### src/rtl/adder_pkg.sv
// Shared definitions for the segmented pipelined adder.
//   seg_w / seg_ok    : segment width and legality of a WIDTH/SEGS split
//   sat_max / sat_min : signed clamp values for a W-bit result, returned
//                       right-aligned in a MAX_W-bit vector
//   stage_ctl_t       : control half of a pipeline stage record. The data
//                       half (operand hi-parts, partial sum) is sized by
//                       WIDTH/SEGS inside adder_pipe.
package adder_pkg;

  localparam int MAX_W = 256;

  typedef struct packed {
    logic valid;
    logic carry;
  } stage_ctl_t;

  function automatic int seg_w(int width, int segs);
    return (segs > 0) ? width / segs : width;
  endfunction

  function automatic bit seg_ok(int width, int segs);
    return (segs > 0) && (width > 0) && (width % segs == 0);
  endfunction

  function automatic logic [MAX_W-1:0] sat_max(int w);
    return (MAX_W'(1) << (w - 1)) - MAX_W'(1);
  endfunction

  function automatic logic [MAX_W-1:0] sat_min(int w);
    return MAX_W'(1) << (w - 1);
  endfunction

endpackage

### src/rtl/adder_pipe_if.sv
// Operand/result handshake bundle for adder_pipe.
//   Input side : in_valid, in_ready, x, y, cin
//   Output side: out_valid, out_ready, sum, cout, ovf, zero
//   slave  modport: the adder itself
//   master modport: the producer/consumer environment around it
interface adder_pipe_if #(
  parameter int WIDTH = 32
);
  logic             in_valid;
  logic             in_ready;
  logic [WIDTH-1:0] x;
  logic [WIDTH-1:0] y;
  logic             cin;
  logic             out_valid;
  logic             out_ready;
  logic [WIDTH-1:0] sum;
  logic             cout;
  logic             ovf;
  logic             zero;

  modport slave (
    input  in_valid, x, y, cin, out_ready,
    output in_ready, out_valid, sum, cout, ovf, zero
  );

  modport master (
    output in_valid, x, y, cin, out_ready,
    input  in_ready, out_valid, sum, cout, ovf, zero
  );
endinterface

### src/rtl/adder_seg.sv
// One SW-bit slice of the segmented adder, purely combinational.
//   a, b : segment operands
//   ci   : carry into the segment
//   s    : segment sum
//   co   : carry out of the segment
module adder_seg #(
  parameter int SW = 8
) (
  input  logic [SW-1:0] a,
  input  logic [SW-1:0] b,
  input  logic          ci,
  output logic [SW-1:0] s,
  output logic          co
);

  assign {co, s} = {1'b0, a} + {1'b0, b} + {{SW{1'b0}}, ci};

endmodule

### src/rtl/adder_pipe.sv
// Segmented, pipelined signed adder with valid/ready flow control.
// The carry chain is cut into SEGS registered slices of WIDTH/SEGS bits.
// Each pipeline register carries the not-yet-added operand bits
// (right-aligned, so every stage works on bits [SW-1:0]) and the finished
// lower sum slices (filled from the top down, so after the last register
// they sit in natural order). The final slice derives cout/ovf, applies
// optional saturation and the zero flag into the output register.
//   clk, rst  : clock, asynchronous active-high reset
//   bus       : adder_pipe_if slave (operands in, result + flags out)
// Whole pipeline advances together: adv = ~out_valid | out_ready.
module adder_pipe
  import adder_pkg::*;
#(
  parameter int WIDTH = 32,
  parameter int SEGS  = 4,
  parameter bit SAT   = 1'b0
) (
  input logic         clk,
  input logic         rst,
  adder_pipe_if.slave bus
);

  localparam int               SW   = seg_w(WIDTH, SEGS);
  localparam logic [WIDTH-1:0] SMAX = WIDTH'(sat_max(WIDTH));
  localparam logic [WIDTH-1:0] SMIN = WIDTH'(sat_min(WIDTH));

  if (!seg_ok(WIDTH, SEGS)) begin : g_bad_cfg
    $error("adder_pipe: WIDTH must be a positive multiple of SEGS");
  end

  logic          adv;
  logic [SW-1:0] seg_a  [SEGS];
  logic [SW-1:0] seg_b  [SEGS];
  logic [SW-1:0] seg_s  [SEGS];
  logic          seg_ci [SEGS];
  logic          seg_co [SEGS];

  logic             fin_valid;
  logic [WIDTH-1:0] fin_raw;
  logic             fin_xs;
  logic             fin_ys;
  logic             fin_cout;
  logic             fin_ovf;
  logic [WIDTH-1:0] fin_sum;

  logic             out_valid_q;
  logic [WIDTH-1:0] out_sum_q;
  logic             out_cout_q;
  logic             out_ovf_q;
  logic             out_zero_q;

  assign adv          = ~out_valid_q | bus.out_ready;
  assign bus.in_ready = adv;

  for (genvar k = 0; k < SEGS; k++) begin : g_seg
    adder_seg #(.SW(SW)) u_seg (
      .a  (seg_a[k]),
      .b  (seg_b[k]),
      .ci (seg_ci[k]),
      .s  (seg_s[k]),
      .co (seg_co[k])
    );
  end

  if (SEGS == 1) begin : g_single
    always_comb begin
      seg_a[0]  = bus.x;
      seg_b[0]  = bus.y;
      seg_ci[0] = bus.cin;
    end

    assign fin_valid = bus.in_valid;
    assign fin_raw   = seg_s[0];
  end else begin : g_pipe
    localparam int PW = WIDTH - SW;

    typedef struct packed {
      stage_ctl_t       ctl;
      logic [PW-1:0]    xh;
      logic [PW-1:0]    yh;
      logic [PW-1:0]    ps;
    } stage_t;

    stage_t st   [SEGS-1];
    stage_t st_d [SEGS-1];

    always_comb begin
      for (int k = 0; k < SEGS; k++) begin
        seg_a[k]  = '0;
        seg_b[k]  = '0;
        seg_ci[k] = 1'b0;
      end
      seg_a[0]  = bus.x[SW-1:0];
      seg_b[0]  = bus.y[SW-1:0];
      seg_ci[0] = bus.cin;
      for (int k = 1; k < SEGS; k++) begin
        seg_a[k]  = st[k-1].xh[SW-1:0];
        seg_b[k]  = st[k-1].yh[SW-1:0];
        seg_ci[k] = st[k-1].ctl.carry;
      end
    end

    always_comb begin
      for (int k = 0; k < SEGS - 1; k++) begin
        st_d[k] = '0;
      end
      st_d[0].ctl.valid = bus.in_valid;
      st_d[0].ctl.carry = seg_co[0];
      st_d[0].xh        = bus.x[WIDTH-1:SW];
      st_d[0].yh        = bus.y[WIDTH-1:SW];
      st_d[0].ps        = PW'(seg_s[0]) << (PW - SW);
      for (int k = 1; k < SEGS - 1; k++) begin
        st_d[k].ctl.valid = st[k-1].ctl.valid;
        st_d[k].ctl.carry = seg_co[k];
        st_d[k].xh        = st[k-1].xh >> SW;
        st_d[k].yh        = st[k-1].yh >> SW;
        // newest slice enters at the top, older slices slide down
        st_d[k].ps        = (st[k-1].ps >> SW) | (PW'(seg_s[k]) << (PW - SW));
      end
    end

    always_ff @(posedge clk or posedge rst) begin
      if (rst) begin
        for (int k = 0; k < SEGS - 1; k++) begin
          st[k] <= '0;
        end
      end else if (adv) begin
        for (int k = 0; k < SEGS - 1; k++) begin
          st[k] <= st_d[k];
        end
      end
    end

    assign fin_valid = st[SEGS-2].ctl.valid;
    assign fin_raw   = {seg_s[SEGS-1], st[SEGS-2].ps};
  end

  // the top slice's operands still hold the original sign bits
  always_comb begin
    fin_xs   = seg_a[SEGS-1][SW-1];
    fin_ys   = seg_b[SEGS-1][SW-1];
    fin_cout = seg_co[SEGS-1];
    fin_ovf  = (fin_xs == fin_ys) & (fin_raw[WIDTH-1] != fin_xs);
    fin_sum  = fin_raw;
    if (SAT && fin_ovf) begin
      fin_sum = fin_xs ? SMIN : SMAX;
    end
  end

  always_ff @(posedge clk or posedge rst) begin
    if (rst) begin
      out_valid_q <= 1'b0;
      out_sum_q   <= '0;
      out_cout_q  <= 1'b0;
      out_ovf_q   <= 1'b0;
      out_zero_q  <= 1'b0;
    end else if (adv) begin
      out_valid_q <= fin_valid;
      out_sum_q   <= fin_sum;
      out_cout_q  <= fin_cout;
      out_ovf_q   <= fin_ovf;
      out_zero_q  <= (fin_sum == '0);
    end
  end

  assign bus.out_valid = out_valid_q;
  assign bus.sum       = out_sum_q;
  assign bus.cout      = out_cout_q;
  assign bus.ovf       = out_ovf_q;
  assign bus.zero      = out_zero_q;

endmodule

### src/flat_wrapper.sv
// flat-port wrapper written by rule: the top's interface ports become plain ports
module adder_pipe_flat import adder_pkg::*;
#(
  parameter int WIDTH = 32,
  parameter int SEGS  = 4,
  parameter bit SAT   = 1'b0
)
  (clk, rst, bus_in_valid, bus_x, bus_y, bus_cin, bus_out_ready, bus_in_ready, bus_out_valid, bus_sum, bus_cout, bus_ovf, bus_zero);
  adder_pipe_if #(.WIDTH(WIDTH)) bus_i ();
  input logic clk;
  input logic rst;
  input wire logic [$bits(bus_i.in_valid)-1:0] bus_in_valid;
  input wire logic [$bits(bus_i.x)-1:0] bus_x;
  input wire logic [$bits(bus_i.y)-1:0] bus_y;
  input wire logic [$bits(bus_i.cin)-1:0] bus_cin;
  input wire logic [$bits(bus_i.out_ready)-1:0] bus_out_ready;
  output wire logic [$bits(bus_i.in_ready)-1:0] bus_in_ready;
  output wire logic [$bits(bus_i.out_valid)-1:0] bus_out_valid;
  output wire logic [$bits(bus_i.sum)-1:0] bus_sum;
  output wire logic [$bits(bus_i.cout)-1:0] bus_cout;
  output wire logic [$bits(bus_i.ovf)-1:0] bus_ovf;
  output wire logic [$bits(bus_i.zero)-1:0] bus_zero;
  assign bus_i.in_valid = bus_in_valid;
  assign bus_i.x = bus_x;
  assign bus_i.y = bus_y;
  assign bus_i.cin = bus_cin;
  assign bus_i.out_ready = bus_out_ready;
  assign bus_in_ready = bus_i.in_ready;
  assign bus_out_valid = bus_i.out_valid;
  assign bus_sum = bus_i.sum;
  assign bus_cout = bus_i.cout;
  assign bus_ovf = bus_i.ovf;
  assign bus_zero = bus_i.zero;
  adder_pipe #(.WIDTH(WIDTH), .SEGS(SEGS), .SAT(SAT)) u_core (.clk(clk), .rst(rst), .bus(bus_i));
endmodule
### config.mk
export PLATFORM = ihp-sg13g2
export DESIGN_NAME = adder_pipe_flat
export DESIGN_NICKNAME = d
export VERILOG_FILES = /design/src/rtl/adder_pkg.sv /design/src/rtl/adder_pipe_if.sv /design/src/rtl/adder_seg.sv /design/src/rtl/adder_pipe.sv /design/src/flat_wrapper.sv
export SDC_FILE = /design/constraint.sdc
export NUM_CORES = 1
export LEC_CHECK = 0
export BUFFER_PORTS_ARGS = -buffer_cell sg13g2_buf_2
export CAP_MARGIN = 5
export CORE_UTILIZATION = 58
export DETAILED_ROUTE_END_ITERATION = 7
export PLACE_DENSITY = 0.82
export SLEW_MARGIN = 20
export SYNTH_ARGS = -nofsm -noshare
export SYNTH_HDL_FRONTEND = slang
export SYNTH_SLANG_ARGS = --single-unit
### constraint.sdc
create_clock -name clk -period 4.7 [get_ports clk]
set_input_delay 0.47 -clock clk [delete_from_list [all_inputs] [get_ports clk]]
set_output_delay 0.47 -clock clk [all_outputs]
set_load 0.02 [all_outputs]
### ihp-sg13g2_excerpts/config.mk
# From ihp-sg13g2/config.mk (excerpt)
# A value set with ?= is a default, which the design's own settings replace.
export DONT_USE_CELLS += \
sg13g2_lgcp_1 \
sg13g2_sighold \
sg13g2_slgcp_1 \
sg13g2_dfrbp_2
export IO_PLACER_V ?= Metal2
export IO_PLACER_H ?= Metal3
export CORE_MARGIN ?= 17.5
export PLACE_DENSITY ?= 0.65
export MIN_ROUTING_LAYER    ?= Metal2
export MAX_ROUTING_LAYER    ?= Metal5
### ihp-sg13g2_excerpts/tech.lef
# From ihp-sg13g2/lef/sg13g2_tech.lef (excerpt)
LAYER Metal1
  TYPE ROUTING ;
  DIRECTION HORIZONTAL ;
  PITCH 0.42 ;
  WIDTH 0.16 ;
END Metal1
LAYER Metal2
  TYPE ROUTING ;
  DIRECTION VERTICAL ;
  PITCH 0.48 ;
  WIDTH 0.20 ;
END Metal2
LAYER Metal3
  TYPE ROUTING ;
  DIRECTION HORIZONTAL ;
  PITCH 0.42 ;
  WIDTH 0.20 ;
END Metal3
LAYER Metal4
  TYPE ROUTING ;
  DIRECTION VERTICAL ;
  PITCH 0.48 ;
  WIDTH 0.20 ;
END Metal4
LAYER Metal5
  TYPE ROUTING ;
  DIRECTION HORIZONTAL ;
  PITCH 0.42 ;
  WIDTH 0.20 ;
END Metal5
# From ihp-sg13g2/lef/sg13g2_stdcell.lef (excerpt)
SITE CoreSite
  CLASS CORE ;
  SIZE 0.48 BY 3.78 ;
END CoreSite
### ihp-sg13g2_excerpts/setRC.tcl
# From ihp-sg13g2/setRC.tcl (excerpt)
# Resistance in kohm and capacitance in pF, per um of wire. Final timing uses extracted values instead.
set_layer_rc -layer Metal2 -resistance 2.53519E-03 -capacitance 1.69121E-04
set_layer_rc -layer Metal3 -resistance 1.54329E-03 -capacitance 1.82832E-04
set_layer_rc -layer Metal4 -resistance 6.31424E-04 -capacitance 1.66454E-04
set_layer_rc -layer Metal5 -resistance 6.84051E-04 -capacitance 8.57431E-05
set_wire_rc -signal -resistance 2.07259E-03 -capacitance 1.73072E-04
set_wire_rc -clock -resistance 2.48603E-03 -capacitance 1.44812E-04
### ihp-sg13g2_excerpts/cells.lib
/* Excerpt of the cell library that the flow read, with its values unchanged. Cells: for some kinds
   of gate, the type with the most instances after synthesis of the first run. Some cells of the
   worst setup path after layout of the first run are included. Delay tables are given for some arcs
   of that path, cut to the rows and columns near its slews and loads. The other tables are samples,
   cut to their first index points. Everything else is left out. */
/* ihp-sg13g2/lib/sg13g2_stdcell_typ_1p20V_25C.lib */
library (sg13g2_stdcell_typ_1p20V_25C) {
  delay_model : table_lookup;
  capacitive_load_unit (1,pf);
  leakage_power_unit : "1pW";
  time_unit : "1ns";
  voltage_unit : "1V";
  input_threshold_pct_fall : 50;
  input_threshold_pct_rise : 50;
  nom_temperature : 25;
  nom_voltage : 1.2;
  output_threshold_pct_fall : 50;
  output_threshold_pct_rise : 50;
  slew_lower_threshold_pct_fall : 20;
  slew_lower_threshold_pct_rise : 20;
  slew_upper_threshold_pct_fall : 80;
  slew_upper_threshold_pct_rise : 80;
  operating_conditions (sg13g2_stdcell_typ_1p20V_25C) {
    process : 1;
    temperature : 25;
    voltage : 1.2;
  }
  lu_table_template (TIMING_DELAY_7x7ds1) {
    variable_1 : input_net_transition;
    variable_2 : total_output_net_capacitance;
  }
  power_lut_template (passive_POWER_7x1ds1) {
    variable_1 : input_transition_time;
  }
  cell (sg13g2_buf_1) {
    area : 7.2576;
    pin (X) {
      direction : "output";
      function : "A";
      max_capacitance : 0.3;
      timing () {
        related_pin : "A";
        timing_sense : positive_unate;
        timing_type : combinational;
        cell_fall (TIMING_DELAY_7x7ds1) {
          index_1 ("0.0186, 0.0966");
          index_2 ("0.0234, 0.039, 0.0648");
          values ( \
            "0.107891, 0.142774, 0.200168", \
            "0.142136, 0.177085, 0.234525" \
          );
        }
      }
    }
    pin (A) {
      direction : "input";
      capacitance : 0.00226339;
      rise_capacitance : 0.00229273;
      fall_capacitance : 0.00223405;
    }
  }
  cell (sg13g2_buf_2) {
    area : 9.072;
    pin (X) {
      direction : "output";
      function : "A";
      max_capacitance : 0.6;
      timing () {
        related_pin : "A";
        timing_sense : positive_unate;
        timing_type : combinational;
        cell_fall (TIMING_DELAY_7x7ds1) {
          index_1 ("0.0186, 0.0966, 0.174, 0.3294");
          index_2 ("0.001, 0.0468, 0.078");
          values ( \
            "0.0610477, 0.122568, 0.157706", \
            "0.0973287, 0.160149, 0.195372", \
            "0.121182, 0.185907, 0.221283", \
            "0.154834, 0.224317, 0.259635" \
          );
        }
      }
    }
    pin (A) {
      direction : "input";
      capacitance : 0.00261926;
      rise_capacitance : 0.002663;
      fall_capacitance : 0.00257552;
    }
  }
  cell (sg13g2_dfrbpq_1) {
    area : 48.9888;
    cell_leakage_power : 510.516;
    pin (Q) {
      direction : "output";
      function : "IQ";
      max_capacitance : 0.3;
      timing () {
        related_pin : "CLK";
        timing_sense : non_unate;
        timing_type : rising_edge;
        cell_rise (TIMING_DELAY_7x7ds1) {
          index_1 ("0.0186, 0.0966, 0.174");
          index_2 ("0.001, 0.0234");
          values ( \
            "0.156312, 0.221556", \
            "0.193883, 0.259702", \
            "0.219552, 0.28525" \
          );
        }
      }
    }
    pin (CLK) {
      direction : "input";
      capacitance : 0.00276968;
      rise_capacitance : 0.00296935;
      fall_capacitance : 0.00253673;
      internal_power () {
        rise_power (passive_POWER_7x1ds1) {
          index_1 ("0.0186, 0.0966, 0.174");
          values ( \
            "0.0110468, 0.0106605, 0.0106869" \
          );
        }
      }
    }
    pin (D) {
      direction : "input";
      capacitance : 0.00141962;
      rise_capacitance : 0.00140953;
      fall_capacitance : 0.00142972;
    }
    pin (RESET_B) {
      direction : "input";
      capacitance : 0.00508666;
      rise_capacitance : 0.00509659;
      fall_capacitance : 0.00507838;
    }
    ff (IQ,IQN) {
      clear : "RESET_B'";
      clocked_on : "CLK";
      next_state : "D";
    }
  }
  cell (sg13g2_inv_4) {
    area : 10.8864;
    pin (Y) {
      direction : "output";
      function : "!(A)";
      max_capacitance : 1.2;
      timing () {
        related_pin : "A";
        timing_sense : negative_unate;
        timing_type : combinational;
        cell_fall (TIMING_DELAY_7x7ds1) {
          index_1 ("0.0966, 0.174, 0.3294");
          index_2 ("0.001, 0.0936");
          values ( \
            "0.0319803, 0.117677", \
            "0.0399339, 0.151627", \
            "0.0498548, 0.202455" \
          );
        }
      }
    }
    pin (A) {
      direction : "input";
      capacitance : 0.0112211;
      rise_capacitance : 0.0114223;
      fall_capacitance : 0.0110198;
    }
  }
  cell (sg13g2_mux2_1) {
    area : 18.144;
    cell_leakage_power : 246.339;
    pin (X) {
      direction : "output";
      function : "(!S*A0)+(S*A1)";
      max_capacitance : 0.3;
    }
    pin (A0) {
      direction : "input";
      capacitance : 0.00278055;
      rise_capacitance : 0.00282301;
      fall_capacitance : 0.00273808;
    }
    pin (A1) {
      direction : "input";
      capacitance : 0.00288461;
      rise_capacitance : 0.0029269;
      fall_capacitance : 0.00284232;
    }
    pin (S) {
      direction : "input";
      capacitance : 0.00505031;
      rise_capacitance : 0.00509659;
      fall_capacitance : 0.00500403;
    }
  }
  cell (sg13g2_nand2_1) {
    area : 7.2576;
    cell_leakage_power : 81.2456;
    pin (Y) {
      direction : "output";
      function : "!(A*B)";
      max_capacitance : 0.3;
    }
    pin (A) {
      direction : "input";
      capacitance : 0.00288593;
      rise_capacitance : 0.00292764;
      fall_capacitance : 0.00284422;
    }
    pin (B) {
      direction : "input";
      capacitance : 0.00297812;
      rise_capacitance : 0.00309603;
      fall_capacitance : 0.0028602;
    }
  }
  cell (sg13g2_nor2b_1) {
    area : 9.072;
    pin (Y) {
      direction : "output";
      function : "!(A+!B_N)";
      max_capacitance : 0.3;
      timing () {
        related_pin : "B_N";
        timing_sense : positive_unate;
        timing_type : combinational;
        cell_rise (TIMING_DELAY_7x7ds1) {
          index_1 ("0.0186, 0.0966");
          index_2 ("0.001, 0.0234, 0.039");
          values ( \
            "0.0718906, 0.203199, 0.292994", \
            "0.105429, 0.236985, 0.327056" \
          );
        }
      }
    }
    pin (A) {
      direction : "input";
      capacitance : 0.00292348;
      rise_capacitance : 0.00299738;
      fall_capacitance : 0.00284958;
    }
    pin (B_N) {
      direction : "input";
      capacitance : 0.00226593;
      rise_capacitance : 0.00229613;
      fall_capacitance : 0.00223574;
    }
  }
  cell (sg13g2_o21ai_1) {
    area : 9.072;
    cell_leakage_power : 126.64;
    pin (Y) {
      direction : "output";
      function : "!((A1+A2)*B1)";
      max_capacitance : 0.3;
    }
    pin (A1) {
      direction : "input";
      capacitance : 0.00337155;
      rise_capacitance : 0.00346418;
      fall_capacitance : 0.00327892;
    }
    pin (A2) {
      direction : "input";
      capacitance : 0.0033406;
      rise_capacitance : 0.00352754;
      fall_capacitance : 0.00315366;
    }
    pin (B1) {
      direction : "input";
      capacitance : 0.00320963;
      rise_capacitance : 0.00329962;
      fall_capacitance : 0.00311964;
    }
  }
}
# The excerpt's cells in the synthesized netlist of the first run

Instances and area:

| library cell                  | number | area (um2) |
|---|---|---|
| dfrbpq_1                      | 186    | 9111.9 |
| mux2_1                        | 145    | 2630.9 |
| o21ai_1                       | 53     | 480.8 |
| nand2_1                       | 45     | 326.6 |
| buf_1                         | 29     | 210.5 |
| nor2b_1                       | 5      | 45.4 |
| inv_4                         | 1      | 10.9 |
| buf_2                         | 1      | 9.1 |
| types not in the excerpt (25) | 258    | 2928.3 |
| all cells                     | 723    | 15754.2 |

# Slew, load and delay along the final worst setup path of the first run

Loads are pin plus wire capacitance. Wire resistance can move a delay away from a plain table lookup.

Path kind: register to output
Launch clock arrival: 0.3766 ns

Arcs:

| library cell | arc    | transitions | wire delay to the input (ns) | slew at the input (ns) | load (pF) | arc delay (ns) |
|---|---|---|---|---|---|---|
| dfrbpq_1     | CLK->Q | rise->rise  | 0.0000                       | 0.0267                 | 0.0071    | 0.1780 |
| nor2b_1      | B_N->Y | rise->rise  | 0.0001                       | 0.0392                 | 0.0193    | 0.1878 |
| inv_4        | A->Y   | rise->fall  | 0.0004                       | 0.1719                 | 0.0353    | 0.0804 |
| buf_1        | A->X   | fall->fall  | 0.0007                       | 0.0592                 | 0.0417    | 0.1661 |
| buf_2        | A->X   | fall->fall  | 0.0012                       | 0.1341                 | 0.0255    | 0.1427 |

Data arrival time: 1.1343 ns
Data required time: 4.2300 ns
Slack: 3.0957 ns

==> results of run 1 <==
-- final cells by class --
cell class / count / area [um^2]
sequential: 186 / 9110
clock inverter: 6 / 32.7
timing repair buffer: 172 / 1440
multi-input combinational: 482 / 6090
fill: 1141 / 8440
inverter: 11 / 65.3
clock buffer: 49 / 1500
-- layer usage --
layer / wire length (um) / global-route usage (%)
Metal5: 3 / 0
Metal4: 672 / 0.211
Metal3: 11000 / 13.3
Metal2: 13700 / 21.9
-- power by group --
group          switching (mW)  internal, mW
Combinational           0.778         0.847
Clock                   0.477          1.01
Sequential              0.335          3.05
Total                    1.59          4.91
-- Yosys cell counts, drive strengths merged --
master / instances / area share [%]
dfrbpq: 186 / 58
mux2: 145 / 17
o21ai: 53 / 3.1
nand2: 45 / 2.1
buf: 44 / 3.1
xnor2: 41 / 3.8
nor2: 29 / 1.3
a21oi: 22 / 1.3
nand3: 20 / 1.2
xor2: 20 / 1.8
and2: 19 / 1.1
nor3: 13 / 0.79
or2: 12 / 0.69
inv: 11 / 0.41
nor4: 11 / 0.83
a21o: 10 / 0.82
nand4: 10 / 0.69
a221oi: 8 / 0.74
a22oi: 5 / 0.34
nor2b: 5 / 0.29
or3: 4 / 0.32
and3: 3 / 0.24
nand3b: 3 / 0.24
nand2b: 2 / 0.12
or4: 2 / 0.18
-- worst reg2reg max path, stage delays in order, from the launching register on --
cell and delay (ns):
dfrbpq_1 0.18, nor2b_1 0.19, buf_1 0.21, buf_1 0.21, buf_1 0.18, buf_1 0.18
buf_1 0.18, nand2_1 0.08, o21ai_1 0.05
-- through the flow --
stage | power [mW] | hold WS (ns) | instances
after floorplan | 4.65 | 0.262 | 723
after global placement | 4.92 | 0.273 | 851
after detailed placement | 5.02 | 0.281 | 851
after CTS | 6.53 | 0.251 | 906
after global routing | 6.81 | 0.246 | 906
final | 6.50 | 0.283 | 906
-- registers in the layout, indices dropped and copies added, names as in the netlist --
signal and count:
u_core.fin_xs 1, u_core.bus.zero 1, u_core.g_pipe.st 123, u_core.bus.cout 1, u_core.fin_ys 1, u_core.bus.out_valid 1
u_core.bus.sum 32, u_core.fin_raw 24, u_core.fin_valid 1, u_core.bus.ovf 1
-- final timing paths --
check	to	slack, ns	depth (start not counted)
max	bus_in_ready	3.10	4
min	u_core.g_pipe.st[195]	0.28	2
max reg2reg	u_core.g_pipe.st[92]	3.10	8
min reg2reg	u_core.g_pipe.st[90]	0.29	2
max in group asynchronous	u_core.bus.sum[4]	3.12	7
min in group asynchronous	u_core.g_pipe.st[189]	0.47	2
-- cell families (layout without fill, tap and decap cells) --
family                 after synthesis  in the layout  synth area share, %
XOR/XNOR                            61             61                 5.62
multiplexers                       145            145                 16.7
AO/OA/AOI/OAI                       98             98                 6.29
AND/OR/NAND/NOR                    178            178                 10.1
buffers and inverters               55            238                 3.50
flip-flops                         186            186                 57.8
==> flow_summary.json, run 1 <==
{
  "avgSynthCellArea_um2": 21.8,
  "finalSetupViolations": 0,
  "slowest_delay_ns": 0.19,
  "finalSetupTns_ns": 0,
  "grt_pass1_wl_mm": 40.4,
  "min_path_type": "input pin to flop",
  "worstMarginPinSlew_ns": 0.332,
  "io_buffers": 105,
  "critical_path_buf_inv_count": 3,
  "clk_pin_slew_ns": 0.03,
  "nWellTaps": 0,
  "rsz0062_at_grt": "no",
  "worstPathCellList": "nor2b_1 -> inv_4 -> buf_1 -> buf_2",
  "syn_nets": 792,
  "place.gp.congestion": 0.516,
  "row_count": 43,
  "globalRouteTotalUtil_pct": 8.64,
  "power.ir.vdd_worst_mv": 2.84,
  "synth_area_um2": 15800,
  "cp-end-kind": "primary output",
  "area_growth_syn_to_layout_pct": 15.8,
  "cts_buffers": 49,
  "die_w_um": 200,
  "dp_slack_ns": 2.71,
  "antennaDiodeCount": 0,
  "antenna_found_initial": 0,
  "fmax_ghz": 0.623,
  "clkLatencyLatePin_ns": 0.38,
  "grt_max_degree": 17,
  "synth-seq-area-share_pct": 57.8,
  "layout_commonest_cell": "dfrbpq_1",
  "r2r-start": "u_core.bus.out_valid",
  "required_ns": 4.23,
  "grt_overflow": 0,
  "clkSinkCount": 186,
  "path_class": "flop to primary output",
  "cts_hold_buf": 0,
  "fin_ws_ns": 3.10,
  "max_cap_violations": 0,
  "synth_seq_cells": 186,
  "num_vias": 5883,
  "die_h_um": 200,
  "htree_levels": 5,
  "dieArea_um2": 39900,
  "cts_resized": 0,
  "slowest_stage": "nor2b_1",
  "outcome": "complete, but fails checks",
  "boundaryPins": 106,
  "wl_per_cell_um": 28.1,
  "drive_above_1_share_pct": 17.7,
  "crit_arrival_ns": 1.13,
  "hold_start": "bus_y[31]",
  "core-area_um2": 26700,
  "crit_family": "buffers and inverters",
  "routed_wl_mm": 25.5,
  "final_area_um2": 18200,
  "nNetsFinal": 971,
  "finalClockSkew_ns": 0.0125,
  "synthCells": 723,
  "initial_core_util_pct": 59.0,
  "final_util_pct": 68.4,
  "grt_pass1_vias": 6085,
  "crit_path_start": "u_core.bus.out_valid",
  "cts_setup_buffers": 0,
  "start_kind": "flop",
  "slew_headroom_pct": 86.8,
  "post-route-period-util_pct": 34.1,
  "finalHoldViolCount": 0,
  "ys_warn_count": 1,
  "slew_violations": 0,
  "crit_fanout": 8,
  "yosysUniqueCellTypes": 33,
  "cts_tree": "done",
  "post-route-min-period_ns": 1.60,
  "cts-root-buf": "buf_8",
  "drc": 0,
  "dr.pass1.iters": 4,
  "drt_iter0_drc": 332,
  "p_leak_nw": 681,
  "viasPerCell": 6.49,
  "drv_fanout": 1,
  "hpwlAfterDp_mm": 19.4,
  "most-common-layout-cells": "186 x dfrbpq_1, 145 x mux2_1, 105 x buf_2",
  "violations": "max-fanout violations",
  "ant_nets": 0,
  "power_per_cell_area_nw_per_um2": 356,
  "placed_cell_area_um2": 16700,
  "clk_path_buf_depth": 3
}
Note: power is estimated with default switching activity, not from simulation.
==> run 2: changes to the inputs <==
--- a/config.mk
+++ b/config.mk
@@ -5,11 +5,12 @@
 export SDC_FILE = /design/constraint.sdc
 export NUM_CORES = 1
 export LEC_CHECK = 0
+export ABC_AREA = 1
 export BUFFER_PORTS_ARGS = -buffer_cell sg13g2_buf_2
 export CAP_MARGIN = 5
-export CORE_UTILIZATION = 58
+export CORE_UTILIZATION = 52
 export DETAILED_ROUTE_END_ITERATION = 7
-export PLACE_DENSITY = 0.82
+export PLACE_DENSITY = 0.78
 export SLEW_MARGIN = 20
 export SYNTH_ARGS = -nofsm -noshare
 export SYNTH_HDL_FRONTEND = slang
==> constraint.sdc (replaced) <==
create_clock -name clk -period 1.4 [get_ports clk]
set_input_delay 0.14 -clock clk [delete_from_list [all_inputs] [get_ports clk]]
set_output_delay 0.14 -clock clk [all_outputs]
set_load 0.02 [all_outputs]
==> run 2 against run 1 <==
The flow still finishes with violations (max-fanout violations). Critical endpoint is now u_core.g_pipe.st[198]. Critical path depth grew 2. Design area grew 3.5%. Synthesized cell count up 10%. Worst hold slack got worse by 0.21 ns. Die area grew 4.6%. Utilization decreased by 1.2 points. Critical path type is now flop to flop. First-iteration DRC count shrank 24%. Count of clock-buffer cells in the layout unchanged. Flip-flop and latch count unchanged.
==> flow_summary.json, run 2 <==
{
  "htree_levels": 5,
  "grt_max_degree": 17,
  "clk_path_buf_depth": 3,
  "post-route-period-util_pct": 94.5,
  "die_h_um": 204,
  "routed_wl_mm": 24.7,
  "path_class": "flop to flop",
  "synthFlopType": "dfrbpq_1",
  "synth_top_cell_by_area": "dfrbpq_1",
  "synth_seq_cells": 186,
  "wl_metal4_um": 471,
  "netlist_top_cells_count": "186 x dfrbpq_1, 111 x nand2_1, 75 x nor2_1, 67 x o21ai_1, 65 x inv_1",
  "boundaryPins": 106,
  "power_per_cell_area_nw_per_um2": 1110,
  "globalRouteTotalUtil_pct": 7.97,
  "clk_pin_slew_ns": 0.03,
  "drv_fanout": 1,
  "drive_above_1_share_pct": 23.6,
  "io_buffers": 105,
  "finalSetupViolations": 0,
  "layout_commonest_cell": "dfrbpq_1",
  "dp_slack_ns": -0.0337,
  "drt_iter0_drc": 251,
  "yosysUniqueCellTypes": 26,
  "ys_top_cells_by_area": "dfrbpq_1 61%, mux2_1 5.6%, nand2_1 5.4%",
  "die_w_um": 204,
  "clkLatencyLatePin_ns": 0.37,
  "initial_core_util_pct": 53.1,
  "cts_tree": "done",
  "syn_nets": 865,
  "register_area_um2": 9130,
  "antenna_found_initial": 0,
  "viasPerCell": 5.49,
  "top_register": "u_core.g_pipe.st",
  "row_count": 44,
  "avgSynthCellArea_um2": 18.7,
  "synth-seq-area-share_pct": 61.1,
  "required_ns": 1.65,
  "antennaDiodeCount": 0,
  "slew_violations": 0,
  "crit_fanout": 8,
  "area_growth_syn_to_layout_pct": 26.6,
  "grt_pass1_vias": 6170,
  "fin_ws_ns": 0.0764,
  "cts-root-buf": "buf_8",
  "largest_reg_flops": 123,
  "finalSetupTns_ns": 0,
  "clkSinkCount": 186,
  "nWellTaps": 0,
  "dieArea_um2": 41800,
  "place.gp.congestion": 0.492,
  "grt_overflow": 0,
  "yosysMostFrequentCell": "dfrbpq_1",
  "post-route-min-period_ns": 1.32,
  "finalClockSkew_ns": 0.00576,
  "nNetsFinal": 1147,
  "multi_input_area_um2": 5180,
  "num_vias": 5936,
  "fmax_ghz": 0.755,
  "violations": "max-fanout violations",
  "power.ir.vdd_worst_mv": 10.6,
  "yosysTopAreaCellShare_pct": 61.1,
  "slew_headroom_pct": 91.1,
  "synthCells": 796,
  "outcome": "complete, but fails checks",
  "num-fill-cells": 1252,
  "rsz0062_at_grt": "yes",
  "power.total_mw": 21.0,
  "dr.pass1.iters": 4,
  "ant_nets": 0,
  "min_path_type": "input pin to flop",
  "cp-end-kind": "flop",
  "hpwlAfterDp_mm": 18.0,
  "start_kind": "flop",
  "drc": 0,
  "crit_arrival_ns": 1.57,
  "max_cap_violations": 0,
  "cts_buffers": 49,
  "p_leak_nw": 738,
  "wl_per_cell_um": 22.8,
  "core-area_um2": 28100,
  "worstMarginPinSlew_ns": 0.222,
  "most-common-layout-cells": "178 x dfrbpq_1, 124 x buf_2, 109 x nand2_1",
  "grt_pass1_wl_mm": 38.9,
  "routed-wl-metal3_mm": 10.2,
  "finalHoldViolCount": 0,
  "ys_warn_count": 1,
  "synth_area_um2": 14900,
  "wl_metal2_mm": 14.0
}
==> run 2: cell types whose count changed after synthesis, moves of 9 or more <==
| cell | change |
|---|---|
| mux2_1 | -99 |
| nand2_1 | +66 |
| inv_1 | +55 |
| nand2_2 | +54 |
| nor2_1 | +46 |
| a21oi_1 | +44 |
| xnor2_1 | -25 |
| and2_1 | -19 |
| o21ai_1 | +14 |
| or2_1 | -12 |
| xor2_1 | +11 |
| a21o_1 | -9 |
| nor3_1 | -9 |
==> run 2: timing repair <==
action	in CTS	in global routing
endpoints found under the setup margin	2	32
resized for setup	2	24
gates cloned	0	0
setup buffers	0	15
hold buffers	52	0
pin swaps	1	8
endpoints found under the hold margin	51	0
==> run 2: per-stage QoR <==
stage,utilization (%),cells,hold WS [ns],area [um^2]
final,67.2,1082,0.0692,18900
after global routing,67.2,1082,0.0339,18900
after CTS,66.5,1068,0.0448,18700
after detailed placement,58.0,961,0.281,16300
after global placement,58.0,961,0.277,16300
after floorplan,-,796,0.254,14900
==> run 2: kinds of logic (layout without fill, tap and decap cells) <==
| group | after synthesis | in the layout | share of synthesized area, % |
|---|---|---|---|
| flip-flops | 186 | 186 | 61.1 |
| AO/OA/AOI/OAI | 132 | 132 | 8.04 |
| AND/OR/NAND/NOR | 279 | 279 | 15.7 |
| multiplexers | 49 | 49 | 6.00 |
| XOR/XNOR | 47 | 47 | 4.57 |
| buffers and inverters | 103 | 389 | 4.63 |
==> run 2: cell type report <==
class | instances | share of cell area (%)
inverters | 68 | 2.09
clock inverters | 6 | 0.173
flip-flops and latches | 186 | 48.3
multi-input cells | 507 | 27.4
clock buffers | 49 | 7.97
repair buffers | 266 | 14.0
==> run 2: final timing paths <==
kind / startpoint / to / depth (start not counted) / slack, ns
max: u_core.bus.out_valid / u_core.g_pipe.st[198] / 6 / 0.08
max reg2reg: u_core.bus.out_valid / u_core.g_pipe.st[198] / 6 / 0.08
max in group asynchronous: rst / u_core.bus.sum[9] / 4 / 0.88
min reg2reg: u_core.bus.sum[11] / u_core.bus.sum[11] / 2 / 0.29
min in group asynchronous: rst / u_core.g_pipe.st[221] / 3 / 0.11
min: bus_x[6] / u_core.g_pipe.st[220] / 5 / 0.07
==> run 2: worst max-delay path, stage by stage, from the launching register on <==
cell and delay, ns:
dfrbpq_1 0.18, nor2b_1 0.12, buf_2 0.12, buf_1 0.19, buf_1 0.19, buf_1 0.21, mux2_1 0.20
==> run 2: power breakdown <==
group	switching (mW)	total, mW	internal [mW]
logic	2.71	5.01	2.30
clock network	1.62	5.02	3.40
registers	0.837	11.0	10.2
total	5.17	21.0	15.9
==> run 2: per-layer routing <==
metal / vias up / share of wire, % / GRT usage, %
Metal5: - / 0 / 0
Metal4: 0 / 1.9 / 0.0639
Metal3: 77 / 41 / 12.1
Metal2: 2573 / 57 / 20.6
Metal1: 3286 / - / -
